`config.mk`:
```
export PLATFORM = asap7
export DESIGN_NAME = static_fetch_flat
export DESIGN_NICKNAME = d
export VERILOG_FILES = /design/src/rtl/static_fetch_if.sv /design/src/rtl/static_fetch.sv /design/src/flat_wrapper.sv
export SDC_FILE = /design/constraint.sdc
export NUM_CORES = 1
export LEC_CHECK = 0
export ABC_AREA = 1
export BUFFER_PORTS_ARGS = -buffer_cell BUFx2_ASAP7_75t_R
export CORE_ASPECT_RATIO = 1.1
export CORE_MARGIN = 2
export CORE_UTILIZATION = 61
export CORNER = TC
export CTS_BUF_LIST = BUFx2_ASAP7_75t_R
export CTS_CLUSTER_SIZE = 30
export DETAILED_ROUTE_END_ITERATION = 10
export HOLD_SLACK_MARGIN = 12.0
export PLACE_DENSITY_LB_ADDON = 0.2
export SYNTH_ARGS = -nofsm -noshare
export SYNTH_HDL_FRONTEND = slang
export SYNTH_SLANG_ARGS = --single-unit
```
`constraint.sdc`:
```
# times in ps, capacitances in fF
create_clock -name clk_i -period 444 [get_ports clk_i]
set_input_delay 88.8 -clock clk_i [delete_from_list [all_inputs] [get_ports clk_i]]
set_output_delay 88.8 -clock clk_i [all_outputs]
set_load 3 [all_outputs]
```
`src/rtl/static_fetch_if.sv`:
```
// Bundles the static_fetch control, memory read port and datapath handshake signals.
// master = fetch engine side, slave = surrounding environment (pointer reg, memory, datapath).
interface static_fetch_if #(
  parameter int ADDR_W = 20,
  parameter int DATA_W = 16,
  parameter int LEN_W  = 8
);
  logic              start;
  logic [LEN_W-1:0]  len;
  logic [ADDR_W-1:0] seg_base;
  logic [ADDR_W-1:0] sp_offset;
  logic              sp_inc;
  logic [ADDR_W-1:0] mem_addr;
  logic              mem_rd;
  logic              mem_ready;
  logic [DATA_W-1:0] mem_rdata;
  logic [DATA_W-1:0] out_data;
  logic              out_valid;
  logic              out_ready;
  logic              busy;
  logic              done;
  logic              err;

  modport master (
    input  start, len, seg_base, sp_offset, mem_ready, mem_rdata, out_ready,
    output sp_inc, mem_addr, mem_rd, out_data, out_valid, busy, done, err
  );

  modport slave (
    output start, len, seg_base, sp_offset, mem_ready, mem_rdata, out_ready,
    input  sp_inc, mem_addr, mem_rd, out_data, out_valid, busy, done, err
  );
endinterface

```
`src/rtl/static_fetch.sv`:
```
// Static-segment burst reader: reads LEN words from seg_base+sp_offset and streams them out,
// pulsing sp_inc per delivered word. Optional READ timeout abort via STATIC_FETCH_TIMEOUT_EN.
module static_fetch #(
  parameter int ADDR_W         = 20,
  parameter int DATA_W         = 16,
  parameter int LEN_W          = 8,
  parameter int TIMEOUT_CYCLES = 255
) (
  input  logic           clk_i,
  input  logic           reset_i,
  static_fetch_if.master bus
);

  localparam logic [1:0] ST_IDLE = 2'd0;
  localparam logic [1:0] ST_READ = 2'd1;
  localparam logic [1:0] ST_HOLD = 2'd2;
  localparam logic [1:0] ST_DONE = 2'd3;

  logic [1:0]        state_q, state_d;
  logic [ADDR_W-1:0] addr_q, addr_d;
  logic [LEN_W-1:0]  rem_q, rem_d;
  logic [DATA_W-1:0] data_q, data_d;

`ifdef STATIC_FETCH_TIMEOUT_EN
  localparam int                WAIT_W    = $clog2(TIMEOUT_CYCLES + 1);
  localparam logic [WAIT_W-1:0] WAIT_LAST = WAIT_W'(TIMEOUT_CYCLES - 1);

  logic [WAIT_W-1:0] wait_q, wait_d;
  logic              err_q, err_d;
`endif

  always_comb begin
    state_d = state_q;
    addr_d  = addr_q;
    rem_d   = rem_q;
    data_d  = data_q;
`ifdef STATIC_FETCH_TIMEOUT_EN
    wait_d  = wait_q;
    err_d   = err_q;
`endif
    case (state_q)
      ST_IDLE: begin
        if (bus.start) begin
          addr_d  = bus.seg_base + bus.sp_offset;
          rem_d   = bus.len;
          state_d = (bus.len == '0) ? ST_DONE : ST_READ;
`ifdef STATIC_FETCH_TIMEOUT_EN
          wait_d  = '0;
          err_d   = 1'b0;
`endif
        end
      end
      ST_READ: begin
        if (bus.mem_ready) begin
          data_d  = bus.mem_rdata;
          state_d = ST_HOLD;
        end
`ifdef STATIC_FETCH_TIMEOUT_EN
        // The last tolerated stall cycle aborts the whole burst; remaining words are dropped.
        else if (wait_q == WAIT_LAST) begin
          err_d   = 1'b1;
          state_d = ST_DONE;
        end else begin
          wait_d = wait_q + WAIT_W'(1);
        end
`endif
      end
      ST_HOLD: begin
        if (bus.out_ready) begin
          addr_d  = addr_q + ADDR_W'(1);
          rem_d   = rem_q - LEN_W'(1);
          state_d = (rem_q == LEN_W'(1)) ? ST_DONE : ST_READ;
`ifdef STATIC_FETCH_TIMEOUT_EN
          wait_d  = '0;
`endif
        end
      end
      default: state_d = ST_IDLE;
    endcase
  end

  always_ff @(posedge clk_i) begin
    if (!reset_i) begin
      state_q <= ST_IDLE;
      addr_q  <= '0;
      rem_q   <= '0;
      data_q  <= '0;
`ifdef STATIC_FETCH_TIMEOUT_EN
      wait_q  <= '0;
      err_q   <= 1'b0;
`endif
    end else begin
      state_q <= state_d;
      addr_q  <= addr_d;
      rem_q   <= rem_d;
      data_q  <= data_d;
`ifdef STATIC_FETCH_TIMEOUT_EN
      wait_q  <= wait_d;
      err_q   <= err_d;
`endif
    end
  end

  assign bus.mem_rd    = (state_q == ST_READ);
  assign bus.mem_addr  = addr_q;
  assign bus.out_data  = data_q;
  assign bus.out_valid = (state_q == ST_HOLD);
  // Gated by reset so a reset arriving during HOLD cannot advance the pointer register.
  assign bus.sp_inc    = (state_q == ST_HOLD) && bus.out_ready && reset_i;
  assign bus.busy      = (state_q != ST_IDLE);
  assign bus.done      = (state_q == ST_DONE);

`ifdef STATIC_FETCH_TIMEOUT_EN
  assign bus.err = (state_q == ST_DONE) && err_q;
`else
  // Without the timeout build err is constant low for any legal TIMEOUT_CYCLES.
  assign bus.err = (TIMEOUT_CYCLES < 0);
`endif

endmodule
```
`src/flat_wrapper.sv`:
```
// flat-port wrapper written by rule: the top's interface ports become plain ports
module static_fetch_flat 
#(
  parameter int ADDR_W         = 20,
  parameter int DATA_W         = 16,
  parameter int LEN_W          = 8,
  parameter int TIMEOUT_CYCLES = 255
)
  (clk_i, reset_i, bus_start, bus_len, bus_seg_base, bus_sp_offset, bus_mem_ready, bus_mem_rdata, bus_out_ready, bus_sp_inc, bus_mem_addr, bus_mem_rd, bus_out_data, bus_out_valid, bus_busy, bus_done, bus_err);
  static_fetch_if #(.ADDR_W(ADDR_W), .DATA_W(DATA_W), .LEN_W(LEN_W)) bus_i ();
  input  logic clk_i;
  input  logic reset_i;
  input wire logic [$bits(bus_i.start)-1:0] bus_start;
  input wire logic [$bits(bus_i.len)-1:0] bus_len;
  input wire logic [$bits(bus_i.seg_base)-1:0] bus_seg_base;
  input wire logic [$bits(bus_i.sp_offset)-1:0] bus_sp_offset;
  input wire logic [$bits(bus_i.mem_ready)-1:0] bus_mem_ready;
  input wire logic [$bits(bus_i.mem_rdata)-1:0] bus_mem_rdata;
  input wire logic [$bits(bus_i.out_ready)-1:0] bus_out_ready;
  output wire logic [$bits(bus_i.sp_inc)-1:0] bus_sp_inc;
  output wire logic [$bits(bus_i.mem_addr)-1:0] bus_mem_addr;
  output wire logic [$bits(bus_i.mem_rd)-1:0] bus_mem_rd;
  output wire logic [$bits(bus_i.out_data)-1:0] bus_out_data;
  output wire logic [$bits(bus_i.out_valid)-1:0] bus_out_valid;
  output wire logic [$bits(bus_i.busy)-1:0] bus_busy;
  output wire logic [$bits(bus_i.done)-1:0] bus_done;
  output wire logic [$bits(bus_i.err)-1:0] bus_err;
  assign bus_i.start = bus_start;
  assign bus_i.len = bus_len;
  assign bus_i.seg_base = bus_seg_base;
  assign bus_i.sp_offset = bus_sp_offset;
  assign bus_i.mem_ready = bus_mem_ready;
  assign bus_i.mem_rdata = bus_mem_rdata;
  assign bus_i.out_ready = bus_out_ready;
  assign bus_sp_inc = bus_i.sp_inc;
  assign bus_mem_addr = bus_i.mem_addr;
  assign bus_mem_rd = bus_i.mem_rd;
  assign bus_out_data = bus_i.out_data;
  assign bus_out_valid = bus_i.out_valid;
  assign bus_busy = bus_i.busy;
  assign bus_done = bus_i.done;
  assign bus_err = bus_i.err;
  static_fetch #(.ADDR_W(ADDR_W), .DATA_W(DATA_W), .LEN_W(LEN_W), .TIMEOUT_CYCLES(TIMEOUT_CYCLES)) u_core (.clk_i(clk_i), .reset_i(reset_i), .bus(bus_i));
endmodule
```
# Word level (Yosys, flattened, before mapping)
# Index checks and enable logic that the tools add are counted.
# word_totals
elab_cells,35
ff_bits,46
out_inout_bits,42
inputBits,69
# op_classes
muxes,12
addsub,3
reduce_logical,9
eq_ne,7
# op_table
cell,n
two-way mux 20 bit,2
one-hot mux 20 bit (2 select lines),1
"adder 20 x 1 -> 20 bit, second input constant",1
adder 20 bit,1
two-way mux 8 bit,2
one-hot mux 8 bit (2 select lines),1
two-way mux 2 bit,5
"== test 8 x 1 -> 1 bit, second input constant",1
zero test 8 bit,1
"subtractor 8 x 1 -> 8 bit, second input constant",1
"inequality test 2 bit, second input constant",3
one-hot mux 2 bit (3 select lines),1
AND reduction 3 bit,2
"== test 2 bit, second input constant",2
nonzero test 2 bit,2
"== test 2 x 1 -> 1 bit, second input constant",1
logical AND 1 bit,2
zero test 2 bit,1
AND reduction 2 bit,1

# Longest topological paths before layout
# Gate-level depths: netlist of the first run.
# logic_depth
depth_word,4
depth_mapped,13

# Least setup slack after synthesis of the first run
# No wires, ideal clock.
# synth_timing
path_kind,input to register
startpoint,input port bus_sp_offset[0]
endpoint,register u_core.addr_q[12] (netlist: u_core.bus.mem_addr[12])
cell_stages,11
arrival_time_ps,295.2
setup_slack_ps,128.2
t_required_ps,423.4
setup_ps,20.6
cell_sequence,NAND2x1 -> INVx2 -> FAx1 -> INVx1 -> NAND2x1 -> OA21x2 -> OAI21x1 -> NAND2x1 -> AND3x1 -> OAI21x1 -> AOI21x1
# synth_via
elab_chain_len,3
# synth_lines
element,line_no,text
start: declaration,flat_wrapper.sv:16,input wire logic [$bits(bus_i.sp_offset)-1:0] bus_sp_offset;
adder 20 bit,static_fetch.sv:44,addr_d = bus.seg_base + bus.sp_offset;
two-way mux 20 bit,static_fetch.sv:43,if (bus.start) begin
one-hot mux 20 bit (2 select lines),static_fetch.sv:41,case (state_q)
end signal: assignment,static_fetch.sv:94,addr_q <= addr_d;
end: declaration,static_fetch.sv:20,"logic [ADDR_W-1:0] addr_q, addr_d;"
# Every way passes these cells. The select of a mux whose other input is x is not followed.
# A chain may end at the register's enable or synchronous reset.

# Final worst setup path of the first run
# layout_timing
startpoint,register u_core.state_q[1]
endpoint,output port bus_sp_inc
# layout_via
elab_chain_len,3
# layout_lines
element,line_no,text
start: declaration,static_fetch.sv:19,"logic [1:0] state_q, state_d;"
start signal: assignment,static_fetch.sv:93,state_q <= state_d;
== test 2 bit,static_fetch.sv:109,assign bus.sp_inc = (state_q == ST_HOLD) && bus.out_ready && reset_i;
logical AND 1 bit (2 in a row),static_fetch.sv:109,
end: declaration,flat_wrapper.sv:20,output wire logic [$bits(bus_i.sp_inc)-1:0] bus_sp_inc;
# Every way passes these cells.

==> out/results.tsv, run 1 <==
metric	value	unit
io_buffers	109	
final-seq-area	13.41	µm²
clkPwrFrac	11.7	%
crit_path_max_fanout	26	
rows	37	
cts_setup_buffers	0	
pwr-share-comb	51.2	%
multi_input_area	40.08	µm²
r2r-start	u_core.state_q[1]$_SDFFE_PN0P_	
drv_cap	0	
ys_seq_area_share	22.82	%
yosys.area.top_type	DFFHQNx1	
min-delay-start	bus_len[6]	
netlist_instances	522	
clockBufferDepth	2	
core	92.79	µm²
fill_cells	518	
synth_warnings	1	
die_area	190.9	µm²
die_width	13.36	µm
h-tree-depth	2	
rr_endpoint	u_core.rem_q[0]$_SDFFE_PN0P_	
first_pass_iters	3	
worst_clock_skew	5.440	ps
synth.most_common_cell	INVx1	
whs_path_depth	3	
p_sw	185.1	µW
cts_num_sinks	46	
grt.overflow.total	0	
vdd_drop_max	2233	µV
place.gp.congestion	0.5524	
ant_nets	0	
min_to	u_core.rem_q[6]$_SDFFE_PN0P_	
post_drt_wl_per_cell	1.840	µm
clk_latency	57	ps
r2r_slack	111	ps
dominantRegCellSynth	DFFHQNx1	
cp-end-kind	output port	
p_int	265.5	µW
antenna_cells	0	
ys_async_sr_fraction	0	%
synth_seq_cells	46	
route.vias.total	4730	
num_io_pins	111	
fin_cells	698	
rr_worst_depth	7	
setup_tns	0	ps
yosysTopAreaCellShare	22.82	%
drive_above_1_share	41.03	%
hold_viol	0	
cts_made_buffers	5	
die_h	14.29	µm
pwr-share-seq	37.1	%
synth.distinct_cells	35	
cts_hold_buffers	0	
worstSetupPathType	reg2out	
synth_common_cells	66 x INVx1, 49 x AOI21x1, 47 x AO21x1, 46 x DFFHQNx1	
grt_usage	8.060	%
hpwlAfterDp	1060	µm
fin_crit	378.8	ps
utilization	73.62	%
syn_avg_cell_area	0.1126	µm²
leakagePower	55.86	nW
placedCellCount	691	
start_util	63.34	%
p_sw_share	41.07	%
cts_tree	done	
fmax	2640	MHz
cts_resized	0	
drc_errors	0	
area_growth	16.22	%
setup_violations	0	
final-max-slew-violation-count	0	
clock-root-buffer	BUFx2	
period_share	85.31	%
arrival	290	ps
drt-total-wl	1284	µm
powerDensity	6597	nW/µm²
total_power	450.6	µW
status	finished clean	
rsz0062_at_grt	no	
synth_nets	592	
grt_first_pass_wirelength	2101	µm
grt_max_degree	27	
path_clk_slew	41	ps
synth.area.top_cells	DFFHQNx1 23%, AOI21x1 9.7%, AO21x1 7.0%, OAI21x1 6.2%, XOR2x2 6.0%	
drt-initial-drc-count	54	
via_per_inst	6.777	
tightest_slew	198.0	ps
maxSlewHeadroom	38.12	%
required	355	ps
num-nets-final	694	
crit_path_start_kind	flop	
first_global_vias	4580	
hold_path.class	in2reg	
netlist_area	58.77	µm²
[power by group through the flow]
stage | Combinational (mW) | Sequential, mW | Clock (mW)
global route | 0.243 | 0.169 | 0.0569
detailed placement | 0.231 | 0.173 | 0
CTS | 0.232 | 0.167 | 0.0533
global placement | 0.229 | 0.173 | 0
finish | 0.231 | 0.167 | 0.0526
floorplan | 0.188 | 0.170 | 0
[stage by stage]
step / area [µm²] / setup WS (ps) / hold slack (ps)
2_1_floorplan: 58.77 / 128.2 / 60.07
3_3_place_gp: 67.81 / 98.16 / 62.63
3_5_place_dp: 67.81 / 94.94 / 63.87
4_1_cts: 68.31 / 63.01 / 57.44
5_1_grt: 68.31 / 50.43 / 53.47
6_report: 68.31 / 65.24 / 59.82
[worst max path at each step]
stage                                               from  depth (start not counted)                                   end  slack, ps
after floorplan                         bus_sp_offset[0]                         11  u_core.bus.mem_addr[12]$_SDFFE_PN0P_        128
final                     u_core.state_q[1]$_SDFFE_PN0P_                          4                            bus_sp_inc         65
after detailed placement                bus_sp_offset[0]                         12  u_core.bus.mem_addr[12]$_SDFFE_PN0P_         95
after CTS                 u_core.state_q[1]$_SDFFE_PN0P_                          4                            bus_sp_inc         63
after global placement                  bus_sp_offset[0]                         12  u_core.bus.mem_addr[12]$_SDFFE_PN0P_         98
after global routing      u_core.state_q[1]$_SDFFE_PN0P_                          4                            bus_sp_inc         50
[logic make-up after synthesis]
logic type,synth area share (%)
buffers and inverters,8.906
AO/OA/AOI/OAI,33.59
AND/OR/NAND/NOR,26.07
other,0.07442
adder cells (fa/ha/maj),0.5706
flip-flops,22.82
XOR/XNOR,7.963
[layer usage]
metal | track usage [%] | vias up | wire length, µm
M7 | 0 | - | 0
M6 | 0 | 0 | 0
M5 | 2.456 | 0 | 48
M4 | 2.894 | 51 | 130
M3 | 16.46 | 258 | 619
M2 | 17.21 | 2468 | 485
M1 | - | 1953 | -
[critical path, cell delays in order (launching register included)]
cell and delay (ps):
DFFHQNx1 103, NOR2x2 21, BUFx3 48, AND3x1 36
BUFx2 24
[cell usage in the layout (no fill, tap or decap), drive strengths merged, types with 17 or more instances in the layout]
master  instances
OA211          19
NOR2           32
BUF           121
OA21           26
INV            78
AND2           38
DFFHQN         46
AND3           17
AO21           47
OR4            20
OAI21          31
AOI21          49
XOR2           22
NAND2          41
[area by class of cell]
type                            count  area share, %
Multi-Input combinational cell    378          58.68
Sequential cell                    46          19.64
Timing Repair Buffer              116          12.61
Inverter                           76          5.123
Tap cell                           74          3.159
Clock buffer                        5         0.5336
Clock inverter                      2         0.1921
Tie cell                            1        0.06403
[state kept, by name, indices dropped and copies added, names as in the netlist]
name / count
u_core.rem_q: 8
u_core.bus.mem_addr: 20
u_core.bus.out_data: 16
u_core.state_q: 2
Power figures use the tool's default switching activity.
==> run 2: changes to the inputs <==
==> constraint.sdc (replaced) <==
# times in ps, capacitances in fF
create_clock -name clk_i -period 444 [get_ports clk_i]
set_input_delay 66.6 -clock clk_i [delete_from_list [all_inputs] [get_ports clk_i]]
set_output_delay 66.6 -clock clk_i [all_outputs]
set_load 3 [all_outputs]
==> out/results.tsv, run 2 (synthesis gave the netlist of run 1 again) <==
metric	value	unit	change
vdd_drop_max	2678	µV	+20%
maxSlewHeadroom	33.51	%	-4.6 points
first_global_vias	4494		-1.9%
cts_made_buffers	5		unchanged
via_per_inst	6.781		about the same
wl_m4	128	µm	-1.5%
drc_errors	0		unchanged
cts_resized	0		unchanged
final_common_cell	BUFx2		
busiest_layer	M2		
use_m2	17.59	%	+0.39 points
mostFrequentLayoutCells	115 x BUFx2, 66 x INVx1, 49 x AOI21x1, 47 x AO21x1, 46 x DFFHQNx1		
rsz0062_at_grt	no		
cts_tree	done		
wl_m3	625	µm	+0.97%
h-tree-depth	2		unchanged
use_m3	16.50	%	+0.046 points
largest_reg_flops	20		unchanged
area_growth	16.08	%	
drive_above_1_share	41.03	%	unchanged
clock-root-buffer	BUFx2		
hpwlAfterDp	1068	µm	+0.82%
min-delay-start	bus_len[6]		
r2r_slack	105	ps	-6 ps
die_h	14.29	µm	unchanged
multi_input_area	40.08	µm²	unchanged
drv_cap	0		unchanged
setup_violations	0		unchanged
place.gp.congestion	0.5474		-0.91%
post_drt_wl_per_cell	1.848	µm	+0.47%
rr_endpoint	u_core.rem_q[4]$_SDFFE_PN0P_		
antenna_cells	0		unchanged
wl_m2	485	µm	unchanged
drt-initial-drc-count	62		+15%
die_area	190.9	µm²	unchanged
core	92.79	µm²	unchanged
hold_slack	36.03	ps	-23.79 ps
cts_setup_buffers	0		unchanged
min_to	u_core.rem_q[6]$_SDFFE_PN0P_		
crit_path_max_fanout	26		unchanged
clockBufferDepth	2		unchanged
fin_crit	356.2	ps	-22.60 ps
r2r-start	u_core.state_q[1]$_SDFFE_PN0P_		
grt_max_degree	27		unchanged
final-seq-area	13.41	µm²	unchanged
ant_nets	0		unchanged
period_share	80.21	%	-5.1 points
status	finished clean		
first_pass_iters	3		unchanged
m4_usage	2.563	%	-0.33 points
worst_clock_skew	5.194	ps	-0.2458 ps
drt-total-wl	1290	µm	+0.47%
whs_path_depth	3		unchanged
die_width	13.36	µm	unchanged
worstSetupPathType	reg2out		
route.vias.total	4733		+0.063%
rows	37		unchanged
crit_path_start_kind	flop		
rr_worst_depth	8		+1
hold_path.class	in2reg		
cts_hold_buffers	0		unchanged
path_clk_slew	41	ps	about the same
fill_cells	546		+5.4%
cp-end-kind	output port		
start_util	63.34	%	unchanged
num-nets-final	693		-0.14%
cts_num_sinks	46		unchanged
clk_latency	57	ps	about the same
tightest_slew	212.8	ps	+14.75 ps
hold_viol	0		unchanged
fmax	2808	MHz	+6.3%
num_io_pins	111		unchanged
grt_first_pass_wirelength	2117	µm	+0.76%
setup_tns	0	ps	unchanged
leakagePower	55.62	nW	-0.44%
final-max-slew-violation-count	0		unchanged
grt.overflow.total	0		unchanged
powerDensity	6629	nW/µm²	+0.48%
arrival	290	ps	about the same
required	377	ps	+22 ps
grt_usage	8.103	%	+0.043 points
io_buffers	109		unchanged
==> run 2: cell types whose count changed in the layout (fill, tap and decap cells not counted) <==
cell and delta:
INVx3 -1, BUFx6f -1, BUFx2 +1, INVx2 +1
==> run 2: final cells by class <==
cell class / count / share of cell area [%]
multi-input cells: 378 / 58.75
well taps: 74 / 3.163
clock inverters: 2 / 0.1710
tie cells: 1 / 0.06412
inverters: 76 / 5.129
flip-flops and latches: 46 / 19.66
repair buffers: 115 / 12.42
clock buffers: 6 / 0.6412
==> run 2: through the flow <==
step / worst slack, ps / instance area (µm²) / total power [mW] / utilization (%) / std cells
2_1_floorplan: 150.4 / 58.77 / 0.3586 / - / 522
3_3_place_gp: 118.2 / 67.67 / 0.4009 / 72.93 / 690
3_5_place_dp: 110.2 / 67.67 / 0.4041 / 72.93 / 690
4_1_cts: 86.62 / 68.22 / 0.4541 / 73.52 / 698
5_1_grt: 74.18 / 68.22 / 0.4698 / 73.52 / 698
6_report: 87.85 / 68.22 / 0.4522 / 73.52 / 698
==> run 2: power breakdown <==
part           switching [mW]  internal (mW)  total (mW)
sequential             0.0164          0.151       0.167
clock                  0.0395         0.0149      0.0544
combinational           0.129          0.101       0.231
==> run 2: worst max-delay path, cell delays in order, from the launching register on <==
cell      delay [ps]
DFFHQNx1         102
NOR2x2            21
BUFx3             48
AND3x1            36
BUFx2             24
==> run 2: layer usage <==
metal / part of all wire, % / vias to the layer above
M1: - / 1953
M5: 3.9 / 0
M6: 0 / 0
M4: 9.9 / 48
M3: 48 / 260
M7: 0 / -
M2: 38 / 2472
==> run 2: how the worst max path moves through the flow <==
stage,slack [ps],depth (start not counted),start,endpoint
after floorplan,150,11,bus_sp_offset[0],u_core.bus.mem_addr[12]$_SDFFE_PN0P_
after global placement,118,12,bus_sp_offset[0],u_core.bus.mem_addr[12]$_SDFFE_PN0P_
after detailed placement,110,8,u_core.state_q[1]$_SDFFE_PN0P_,u_core.rem_q[4]$_SDFFE_PN0P_
after CTS,87,4,u_core.state_q[1]$_SDFFE_PN0P_,bus_sp_inc
after global routing,74,4,u_core.state_q[1]$_SDFFE_PN0P_,bus_sp_inc
final,88,4,u_core.state_q[1]$_SDFFE_PN0P_,bus_sp_inc
